<file path="src/rtl/dac_write_scheduler.sv">
// dac_write_scheduler: per-slave shadow words launched one at a time, round-robin.
// Optional WAIT timeout abort is compiled in when DAC_WR_TIMEOUT_EN is defined.
module dac_write_scheduler #(
  parameter int SPI_SLAVES     = 2,
  parameter int SPI_LENGTH     = 16,
  parameter int GAP_CYCLES     = 4,
  parameter int TIMEOUT_CYCLES = 4096
) (
  input  logic                             clk,
  input  logic                             rst,
  input  logic                             wr_en,
  input  logic [$clog2(SPI_SLAVES)-1:0]    wr_slave,
  input  logic [SPI_LENGTH-1:0]            wr_data,
  output logic [SPI_SLAVES-1:0]            new_reg,
  output logic [SPI_SLAVES*SPI_LENGTH-1:0] spi_data,
  input  logic                             bLDAC,
  output logic [SPI_SLAVES-1:0]            pending,
  output logic                             busy,
  output logic                             done,
  output logic                             timeout_err
);

  localparam int SW  = $clog2(SPI_SLAVES);
  localparam int SWP = SW + 1;
  localparam int GW  = (GAP_CYCLES > 1) ? $clog2(GAP_CYCLES) : 1;
  localparam logic [SW:0] NS = SWP'(SPI_SLAVES);

  typedef enum logic [1:0] {
    IDLE,
    LAUNCH,
    WAIT,
    GAP
  } state_t;

  state_t state, state_nx;

  logic [SW-1:0]         cur;
  logic [SW-1:0]         rr_ptr;
  logic [SW-1:0]         pick;
  logic                  pick_vld;
  logic [SW:0]           sum;
  logic                  bLDAC_q;
  logic                  rise;
  logic                  wr_ok;
  logic                  gap_last;
  logic                  to_hit;
  logic                  done_nx;
  logic                  to_nx;
  logic [GW-1:0]         gap_cnt;
  logic [SPI_SLAVES-1:0] pending_nx;
  logic [SPI_LENGTH-1:0] shadow [SPI_SLAVES];
  logic [SPI_LENGTH-1:0] live   [SPI_SLAVES];

  assign rise     = bLDAC & ~bLDAC_q;
  assign wr_ok    = wr_en && ({1'b0, wr_slave} < NS);
  assign gap_last = (int'(gap_cnt) == GAP_CYCLES - 1);
  assign busy     = (state != IDLE);

  for (genvar k = 0; k < SPI_SLAVES; k++) begin : g_live
    assign spi_data[k*SPI_LENGTH +: SPI_LENGTH] = live[k];
  end

  // Scan downward so the lowest offset from rr_ptr wins.
  always_comb begin
    pick     = '0;
    pick_vld = 1'b0;
    sum      = '0;
    for (int i = SPI_SLAVES - 1; i >= 0; i--) begin
      sum = {1'b0, rr_ptr} + SWP'(i);
      if (sum >= NS) sum = sum - NS;
      if (pending[sum[SW-1:0]]) begin
        pick     = sum[SW-1:0];
        pick_vld = 1'b1;
      end
    end
  end

  // A write landing on cur in the LAUNCH cycle re-arms it.
  always_comb begin
    pending_nx = pending;
    if (state == LAUNCH) pending_nx[cur] = 1'b0;
    if (wr_ok) pending_nx[wr_slave] = 1'b1;
  end

  always_comb begin
    state_nx = state;
    new_reg  = '0;
    done_nx  = 1'b0;
    to_nx    = 1'b0;
    unique case (state)
      IDLE: begin
        if (pick_vld) state_nx = LAUNCH;
      end
      LAUNCH: begin
        new_reg[cur] = 1'b1;
        state_nx     = WAIT;
      end
      WAIT: begin
        if (rise) begin
          done_nx  = 1'b1;
          state_nx = (GAP_CYCLES == 0) ? IDLE : GAP;
        end else if (to_hit) begin
          to_nx    = 1'b1;
          state_nx = (GAP_CYCLES == 0) ? IDLE : GAP;
        end
      end
      GAP: begin
        if (gap_last) state_nx = IDLE;
      end
    endcase
  end

  always_ff @(posedge clk or posedge rst) begin
    if (rst) begin
      state   <= IDLE;
      cur     <= '0;
      rr_ptr  <= '0;
      bLDAC_q <= 1'b1;
      pending <= '0;
      done    <= 1'b0;
      gap_cnt <= '0;
      for (int k = 0; k < SPI_SLAVES; k++) begin
        shadow[k] <= '0;
        live[k]   <= '0;
      end
    end else begin
      state   <= state_nx;
      bLDAC_q <= bLDAC;
      pending <= pending_nx;
      done    <= done_nx;
      gap_cnt <= (state == GAP) ? gap_cnt + 1'b1 : '0;
      if (state == IDLE && pick_vld) cur <= pick;
      if (state == LAUNCH) begin
        live[cur] <= shadow[cur];
        rr_ptr    <= (cur == SW'(SPI_SLAVES - 1)) ? '0 : cur + 1'b1;
      end
      if (wr_ok) shadow[wr_slave] <= wr_data;
    end
  end

`ifdef DAC_WR_TIMEOUT_EN
  localparam int TW = (TIMEOUT_CYCLES > 1) ? $clog2(TIMEOUT_CYCLES) : 1;

  logic [TW-1:0] wait_cnt;
  logic          to_q;

  assign to_hit      = (state == WAIT) && (wait_cnt == TW'(TIMEOUT_CYCLES - 1));
  assign timeout_err = to_q;

  always_ff @(posedge clk or posedge rst) begin
    if (rst) begin
      wait_cnt <= '0;
      to_q     <= 1'b0;
    end else begin
      wait_cnt <= (state == WAIT) ? wait_cnt + 1'b1 : '0;
      to_q     <= to_nx;
    end
  end
`else
  assign to_hit      = 1'b0;
  assign timeout_err = 1'b0;
`endif

endmodule
</file>
<file path="config.mk">
export PLATFORM = asap7
export DESIGN_NAME = dac_write_scheduler
export DESIGN_NICKNAME = d
export VERILOG_FILES = /design/src/rtl/dac_write_scheduler.sv
export SDC_FILE = /design/constraint.sdc
export NUM_CORES = 1
export LEC_CHECK = 0
export BUFFER_PORTS_ARGS = -buffer_cell BUFx2_ASAP7_75t_R
export CAP_MARGIN = 20
export CORE_MARGIN = 2
export CORE_UTILIZATION = 55
export CORNER = WC
export CTS_BUF_LIST = BUFx8_ASAP7_75t_R
export CTS_CLUSTER_SIZE = 20
export DETAILED_ROUTE_END_ITERATION = 16
export PLACE_DENSITY = 0.79
export SLEW_MARGIN = 10
export SYNTH_ARGS = -nofsm -noshare
export SYNTH_HDL_FRONTEND = slang
export SYNTH_SLANG_ARGS = --single-unit
</file>
<file path="constraint.sdc">
# times in ps, capacitances in fF
create_clock -name clk -period 780 [get_ports clk]
set_input_delay 195 -clock clk [delete_from_list [all_inputs] [get_ports clk]]
set_output_delay 195 -clock clk [all_outputs]
set_load 3 [all_outputs]
</file>
==> flow_summary.toml, run 1 <==
[pwr]
power_per_cell_area_nw_per_um2 = 5845
power_leakage_nw = 493.2
ir_drop_mv = 1.659
power_mw = 0.3405

[place]
place_area_um2 = 55.99
io_buffer_count = 58
place_congestion = 0.5623
dp_hpwl_um = 667.8

[sta]
rsz0062_at_grt = "false"
setup_violations = 0
slew_headroom_pct = 17.02
holdWs_ps = 83.30
finalMaxSlewViolations = 0
finalHoldViolations = 0
fmaxAchievable_mhz = 1548
tightest_slew_ps = 265.5
min_period_ps = 646.0
tns_ps = 0
fin_crit_sh_pct = 82.82
final.setup_skew_ps = 3.693

[logic_synthesis]
yosysSeqAreaShare_pct = 57.85
ys_ff_latch = 74
syn_area_um2 = 48.49
async_flop_share_pct = 100.0
synth_cell_types = 25
syn_inst = 309
ys_warn_count = 1
postSynthAreaPerCell_um2 = 0.1569
ys.flop_type = "DFFASRHQNx1"

[global_routing]
grt_overflow = 0
grt_pass1_wl_um = 1464
track_usage_pct = 6.254
grt_pass1_vias = 2984
grt_max_degree = 57

[layout]
nets = 454
antenna_cells = 0
drive_gt1_share_pct = 27.23
final_area_um2 = 58.26
fill_cells = 449
multiInputGateArea_um2 = 15.38
syn_to_final_growth_pct = 20.14
mostFrequentLayoutCells = "DFFASRHQNx1, TIEHIx1, BUFx2"
ff_latch_area_um2 = 28.05

[floorplan]
die_h_um = 13.39
die-area_um2 = 179.3
start_util_pct = 56.87
rows = 34
pin_count = 60
die_w_um = 13.39
core_area_um2 = 85.26

[drt]
wl_m3_um = 430
vias_per_cell = 6.198
wl_m4_um = 86
finalWirelength_um = 879
drt-m2-wl_um = 321
first_pass_iters = 4
drc = 0
initialDrtViolationCount = 225
antenna_left = 0
num_vias = 3130
wl_per_cell_um = 1.741

[critical_path]
start_kind = "flop"
path_class = "flop to output pin"
crit_arrival_ps = 451
path_buf_inv = 2
required_ps = 585
slowest_stage = "OR3x1"
cp_max_fo = 17
worstSetupEndpointType = "output pin"
crit_family = "simple AND/OR/NAND/NOR gates"
critPathMaxStageDelay_ps = 148
path_cells = "OR3x1, INVx2, BUFx2"

[flow_run]
max_cap_violations = 0

[worst_hold_path]
hp-class = "flop to flop"

[clock_network]
clock_sinks = 74
cts_tree = "built"
post_cts_resized = 0
clk_pin_slew_ps = 22
clockBufferDepth = 2
cts-root-buf = "BUFx8"
cts_setup_buffers = 0
cts_hold_buf = 0
clock_latency_ps = 75
htreeDepth = 3
cts_buffers = 9

[status]
status = "finished clean"
power breakdown:
| part | internal [mW] | leakage, nW | total (mW) | switching (mW) |
|---|---|---|---|---|
| clock | 0.0415 | 41.7 | 0.0705 | 0.0290 |
| combinational | 0.0489 | 256 | 0.121 | 0.0719 |
| sequential | 0.127 | 196 | 0.149 | 0.0223 |
cell type report:
class / count / area share [%]
tap: 68 / 3.403
inverter: 60 / 4.755
tie: 75 / 5.631
clock inverter: 3 / 0.3003
clock buffer: 12 / 3.604
timing repair buffer: 62 / 7.758
sequential: 74 / 48.15
multi-input combinational: 151 / 26.40
cells in the mapped netlist (2+ instances only):
library cell,instances,area share (%)
AND4x1,32,6.7
AND2x2,2,0.36
BUFx3,5,0.90
INVx2,2,0.24
DFFASRHQNx1,74,58
OAI21x1,3,0.72
OA21x2,33,6.9
AOI21x1,33,7.9
BUFx2,12,1.8
NAND2x1,18,3.2
AND3x1,3,0.54
BUFx12f,2,1.1
OR3x1,21,3.8
INVx1,57,5.1
BUFx6f,2,0.60
through the flow:
stage	setup slack, ps	instances	utilization [%]
final	134.0	505	68.33
after global routing	110.7	505	68.33
after CTS	129.9	505	68.33
after detailed placement	212.1	490	65.66
after global placement	218.8	490	65.66
after floorplan	132.7	382	-
state kept, by name, summed over array words and instances, names as in the netlist:
name	flops
bLDAC_q	1
done	1
state	2
gap_cnt	2
rr_ptr	1
pending	2
spi_data	32
shadow	32
cur	1
worst paths after layout:
kind,from,endpoint,cells after the start,slack [ps]
max,state[0],new_reg[1],3,134
max in group asynchronous,rst,spi_data[2],3,421
min in group asynchronous,rst,spi_data[29],2,186
min,spi_data[27],spi_data[27],1,83
min reg2reg,spi_data[27],spi_data[27],1,83
max reg2reg,cur,pending[0],5,351
per-layer routing:
layer	GRT usage (%)	vias up	share of wire [%]
M3	12.18	188	49
M1	-	1180	-
M6	0	0	0
M4	2.514	45	9.8
M5	2.665	0	4.7
M7	0	-	0
M2	13.34	1717	37
kinds of logic after synthesis:
kind of cell / count (synthesis) / share of synthesized area, %
buf+inv: 82 / 10.25
simple gates: 80 / 15.60
flops: 74 / 57.85
compound gates: 70 / 15.78
other cells: 2 / 0.1804
xor+xnor: 1 / 0.3307
No activity file was read; power rests on OpenSTA's default activity.
==> run 2, diff against run 1 <==
- CORE_UTILIZATION: 55 -> 53
- PLACE_DENSITY: 0.79 -> 0.8
- clock period: 780 -> 580 ps (I/O delays scaled with it)
==> run 2 against run 1 <==
Against the previous run: clock skew down 0.075 ps; power increased by 35%; core utilization fell by 1.4 points; critical path type unchanged; largest cell class unchanged.
==> flow_summary.toml, run 2 (synthesis gave the netlist of run 1 again) <==
[place]
place_congestion = 0.5554
place_area_um2 = 56.13
io_buffer_count = 58
dp_hpwl_um = 695

[drt]
drc = 0
finalWirelength_um = 907
num_vias = 3139
initialDrtViolationCount = 136
vias_per_cell = 6.191
antenna_left = 0
wl_per_cell_um = 1.789
first_pass_iters = 3

[sta]
finalMaxSlewViolations = 0
tns_ps = 0
min_period_ps = 496.6
tightest_slew_ps = 224.9
rsz0062_at_grt = "false"
finalHoldViolations = 0
final.setup_skew_ps = 3.618
fin_crit_sh_pct = 85.63
slew_headroom_pct = 29.73
fmaxAchievable_mhz = 2014
setup_violations = 0

[clock_network]
cts_setup_buffers = 0
cts_hold_buf = 0
cts-root-buf = "BUFx8"
clock_sinks = 74
clk_pin_slew_ps = 22
clockBufferDepth = 2
cts_buffers = 9
htreeDepth = 3
cts_tree = "built"
post_cts_resized = 0
clock_latency_ps = 75

[critical_path]
crit_arrival_ps = 352
cp_max_fo = 17
crit_family = "flip-flops"
required_ps = 435
slowest_stage = "DFFASRHQNx1"
path_cells = "INVx6, OR3x1, INVx1, BUFx2"
worstSetupEndpointType = "output pin"
start_kind = "flop"
critPathMaxStageDelay_ps = 126
path_class = "flop to output pin"
path_buf_inv = 3

[pwr]
power_leakage_nw = 495.5
power_per_cell_area_nw_per_um2 = 7874
ir_drop_mv = 2.183

[floorplan]
core_area_um2 = 87.25
start_util_pct = 55.58
die_w_um = 13.57
rows = 34
die_h_um = 13.57
die-area_um2 = 184.0
pin_count = 60

[global_routing]
grt_pass1_vias = 2924
grt_overflow = 0
grt_pass1_wl_um = 1460
grt_max_degree = 38
track_usage_pct = 6.138

[layout]
antenna_cells = 0
drive_gt1_share_pct = 27.56
syn_to_final_growth_pct = 20.45
mostFrequentLayoutCells = "DFFASRHQNx1, TIEHIx1, BUFx2"
fill_cells = 480
final_area_um2 = 58.41
nets = 456

[flow_run]
max_cap_violations = 0

[worst_hold_path]
hp-class = "input pin to flop"

[status]
status = "finished clean"
## run 2: metal layers
| metal | up-vias | routed length [um] | global-route usage, % |
|---|---|---|---|
| M1 | 1184 | - | - |
| M2 | 1716 | 330 | 13.48 |
| M3 | 202 | 447 | 12.20 |
| M4 | 37 | 102 | 2.826 |
| M5 | 0 | 26 | 1.580 |
| M6 | 0 | 0 | 0 |
| M7 | - | 0 | 0 |
## run 2: worst reg2reg max path, stage by stage (launching register included)
cell	delay, ps
DFFASRHQNx1	136
INVx2	116
OR3x1	56
AND4x2	51
## run 2: metrics by stage
stage	instances	hold WS, ps	total power, mW	worst slack, ps	utilization, %
6_report	507	72.52	0.4599	83.36	66.95
5_1_grt	507	69.55	0.4770	73.41	66.95
3_5_place_dp	492	84.76	0.3688	151.0	64.34
2_1_floorplan	382	81.07	0.3299	155.9	-
4_1_cts	507	72.09	0.4627	85.91	66.95
3_3_place_gp	492	83.77	0.3664	156.4	64.34
## run 2: worst paths after layout
path                                endpoint  depth (start not counted)    startpoint  slack, ps
worst max-delay path              new_reg[0]                          4           cur         83
worst max register to register      state[0]                          3      state[0]        195
worst min register to register  spi_data[12]                          1  spi_data[12]         84
max in group asynchronous          shadow[4]                          3           rst        323
min in group asynchronous       spi_data[28]                          2           rst        101
worst min-delay path                 bLDAC_q                          1         bLDAC         73
## run 2: power breakdown
part	leakage, nW	switching (mW)	internal (mW)	total (mW)
sequential	196	0.0321	0.170	0.202
clock	41.7	0.0393	0.0558	0.0951
combinational	258	0.0963	0.0658	0.162
## run 2: final cells by class
| cell class | instances | area (um2) | share of cell area, % |
|---|---|---|---|
| Sequential cell | 74 | 28.05 | 48.03 |
| Multi-Input combinational cell | 151 | 15.38 | 26.34 |
| Timing Repair Buffer | 64 | 4.666 | 7.988 |
| Tie cell | 75 | 3.281 | 5.617 |
| Inverter | 60 | 2.770 | 4.743 |
| Clock buffer | 12 | 2.100 | 3.595 |
| Tap cell | 68 | 1.983 | 3.395 |
| Clock inverter | 3 | 0.1750 | 0.2996 |
==> run 3, diff against run 2 <==
==> constraint.sdc (replaced) <==
# times in ps, capacitances in fF
create_clock -name clk -period 580 [get_ports clk]
set_input_delay 29 -clock clk [delete_from_list [all_inputs] [get_ports clk]]
set_output_delay 29 -clock clk [all_outputs]
set_load 3 [all_outputs]
==> run 3 against run 2 <==
Against the previous run: final cell count grew 3.0%; wire length grew 5.3%; flip-flop and latch count did not move; register-to-register slack lost 22 ps; sequential share of layout area decreased by 0.72 points; core utilization increased by 1.0 points; critical path depth down 1; count of clock-buffer cells in the layout shrank 2; via count increased by 3.4%; combinational power is essentially flat; non-clock buffer count rose by 16; design area is 1.5% higher; highest routed layer unchanged.
==> flow_summary.toml, run 3 (synthesis gave the netlist of run 1 again) <==
[status]
status = "finished clean"

[sta]
layout_setup_ws_ps = 94.98
min_period_ps = 485.0
final.setup_skew_ps = 3.405
fin_crit_sh_pct = 83.62
fmaxAchievable_mhz = 2062
setup_violations = 0
tightest_slew_ps = 269.9
finalHoldViolations = 0
slew_headroom_pct = 15.66
rsz0062_at_grt = "false"
finalMaxSlewViolations = 0
tns_ps = 0

[clock_network]
clock_latency_ps = 74
cts_tree = "built"
clk_pin_slew_ps = 22
cts_buffers = 9
htreeDepth = 3
clock_sinks = 74
cts_hold_buf = 18
post_cts_resized = 0
cts_setup_buffers = 0
cts-root-buf = "BUFx8"
clockBufferDepth = 2

[drt]
num_vias = 3246
wl_m4_um = 98
wl_per_cell_um = 1.830
vias_per_cell = 6.218
drc = 0
antenna_left = 0
initialDrtViolationCount = 123
drt-m2-wl_um = 329
wl_m3_um = 487
first_pass_iters = 4
finalWirelength_um = 955

[global_routing]
grt_pass1_vias = 3098
grt_pass1_wl_um = 1552
grt_max_degree = 55
grt_overflow = 0
track_usage_pct = 6.485

[layout]
nets = 472
finalCoreUtilization_pct = 67.96
multiInputGateArea_um2 = 15.38
syn_to_final_growth_pct = 22.28
ff_latch_area_um2 = 28.05
fill_cells = 485
final_cells = 522
drive_gt1_share_pct = 29.96
mostFrequentLayoutCells = "BUFx2, DFFASRHQNx1, TIEHIx1"
antenna_cells = 0
layout_commonest_cell = "BUFx2"

[pwr]
power_mw = 0.4534
ir_drop_mv = 2.994
power_leakage_nw = 504.6
power_per_cell_area_nw_per_um2 = 7646

[place]
place_congestion = 0.5544
place_ws_ps = 172.1
dp_cells = 490
io_buffer_count = 58
dp_hpwl_um = 690.2

[floorplan]
die_w_um = 13.57
die-area_um2 = 184.0
pin_count = 60
start_util_pct = 55.58
rows = 34
core_area_um2 = 87.25
die_h_um = 13.57

[worst_hold_path]
hold_depth = 3
hp-class = "input pin to flop"
min_to = "bLDAC_q"
hp-start = "bLDAC"

[critical_path]
reg2reg_depth = 4
critPathMaxStageDelay_ps = 150
path_class = "flop to output pin"
worstSetupEndpointType = "output pin"
worstReg2RegStart = "cur"
slowest_stage = "OR3x1"
start_kind = "flop"
rr_endpoint = "spi_data[1]"
rrSetupSlack_ps = 173
crit_arrival_ps = 456
cp_max_fo = 17
required_ps = 551
path_cells = "OR3x1, INVx2, BUFx2"

[flow_run]
max_cap_violations = 0
## run 3: critical path, delay by kind of cell, from the launching register on
kind | cells | cell delay (ps)
and+or+nand+nor | 1 | 150
DFF | 1 | 126
buffers and inverters | 2 | 103
## run 3: power breakdown
group,switching [mW],internal (mW)
clock,0.0398,0.0473
combinational,0.0964,0.0671
sequential,0.0323,0.170
## run 3: worst max path at each step
stage          depth (start not counted)  slack [ps]  startpoint           end
2_1_floorplan                          1          99         rst       bLDAC_q
3_3_place_gp                           4         180         cur  spi_data[10]
3_5_place_dp                           4         172         cur   spi_data[1]
4_1_cts                                3          96    state[0]    new_reg[1]
5_1_grt                                3          73    state[0]    new_reg[1]
6_report                               3          95    state[0]    new_reg[1]
## run 3: metrics by stage
step	hold slack, ps	area [um2]
floorplan	10.14	51.69
CTS	8.854	59.30
finish	9.491	59.30
global route	7.518	59.30
global placement	37.81	55.99
detailed placement	38.17	55.99
## run 3: per-layer routing
layer / part of all wire, % / global-route usage (%)
M2: 34 / 13.84
M3: 51 / 13.13
M7: 0 / 0
M4: 10 / 2.326
M5: 4.1 / 2.471
M6: 0 / 0
## run 3: area by class of cell
type                    count  share of cell area [%]
clock inverters             4                  0.4180
clock buffers              10                   2.951
multi-input cells         151                   25.94
inverters                  60                   4.672
repair buffers             80                   9.835
tie cells                  75                   5.532
well taps                  68                   3.344
flip-flops and latches     74                   47.31
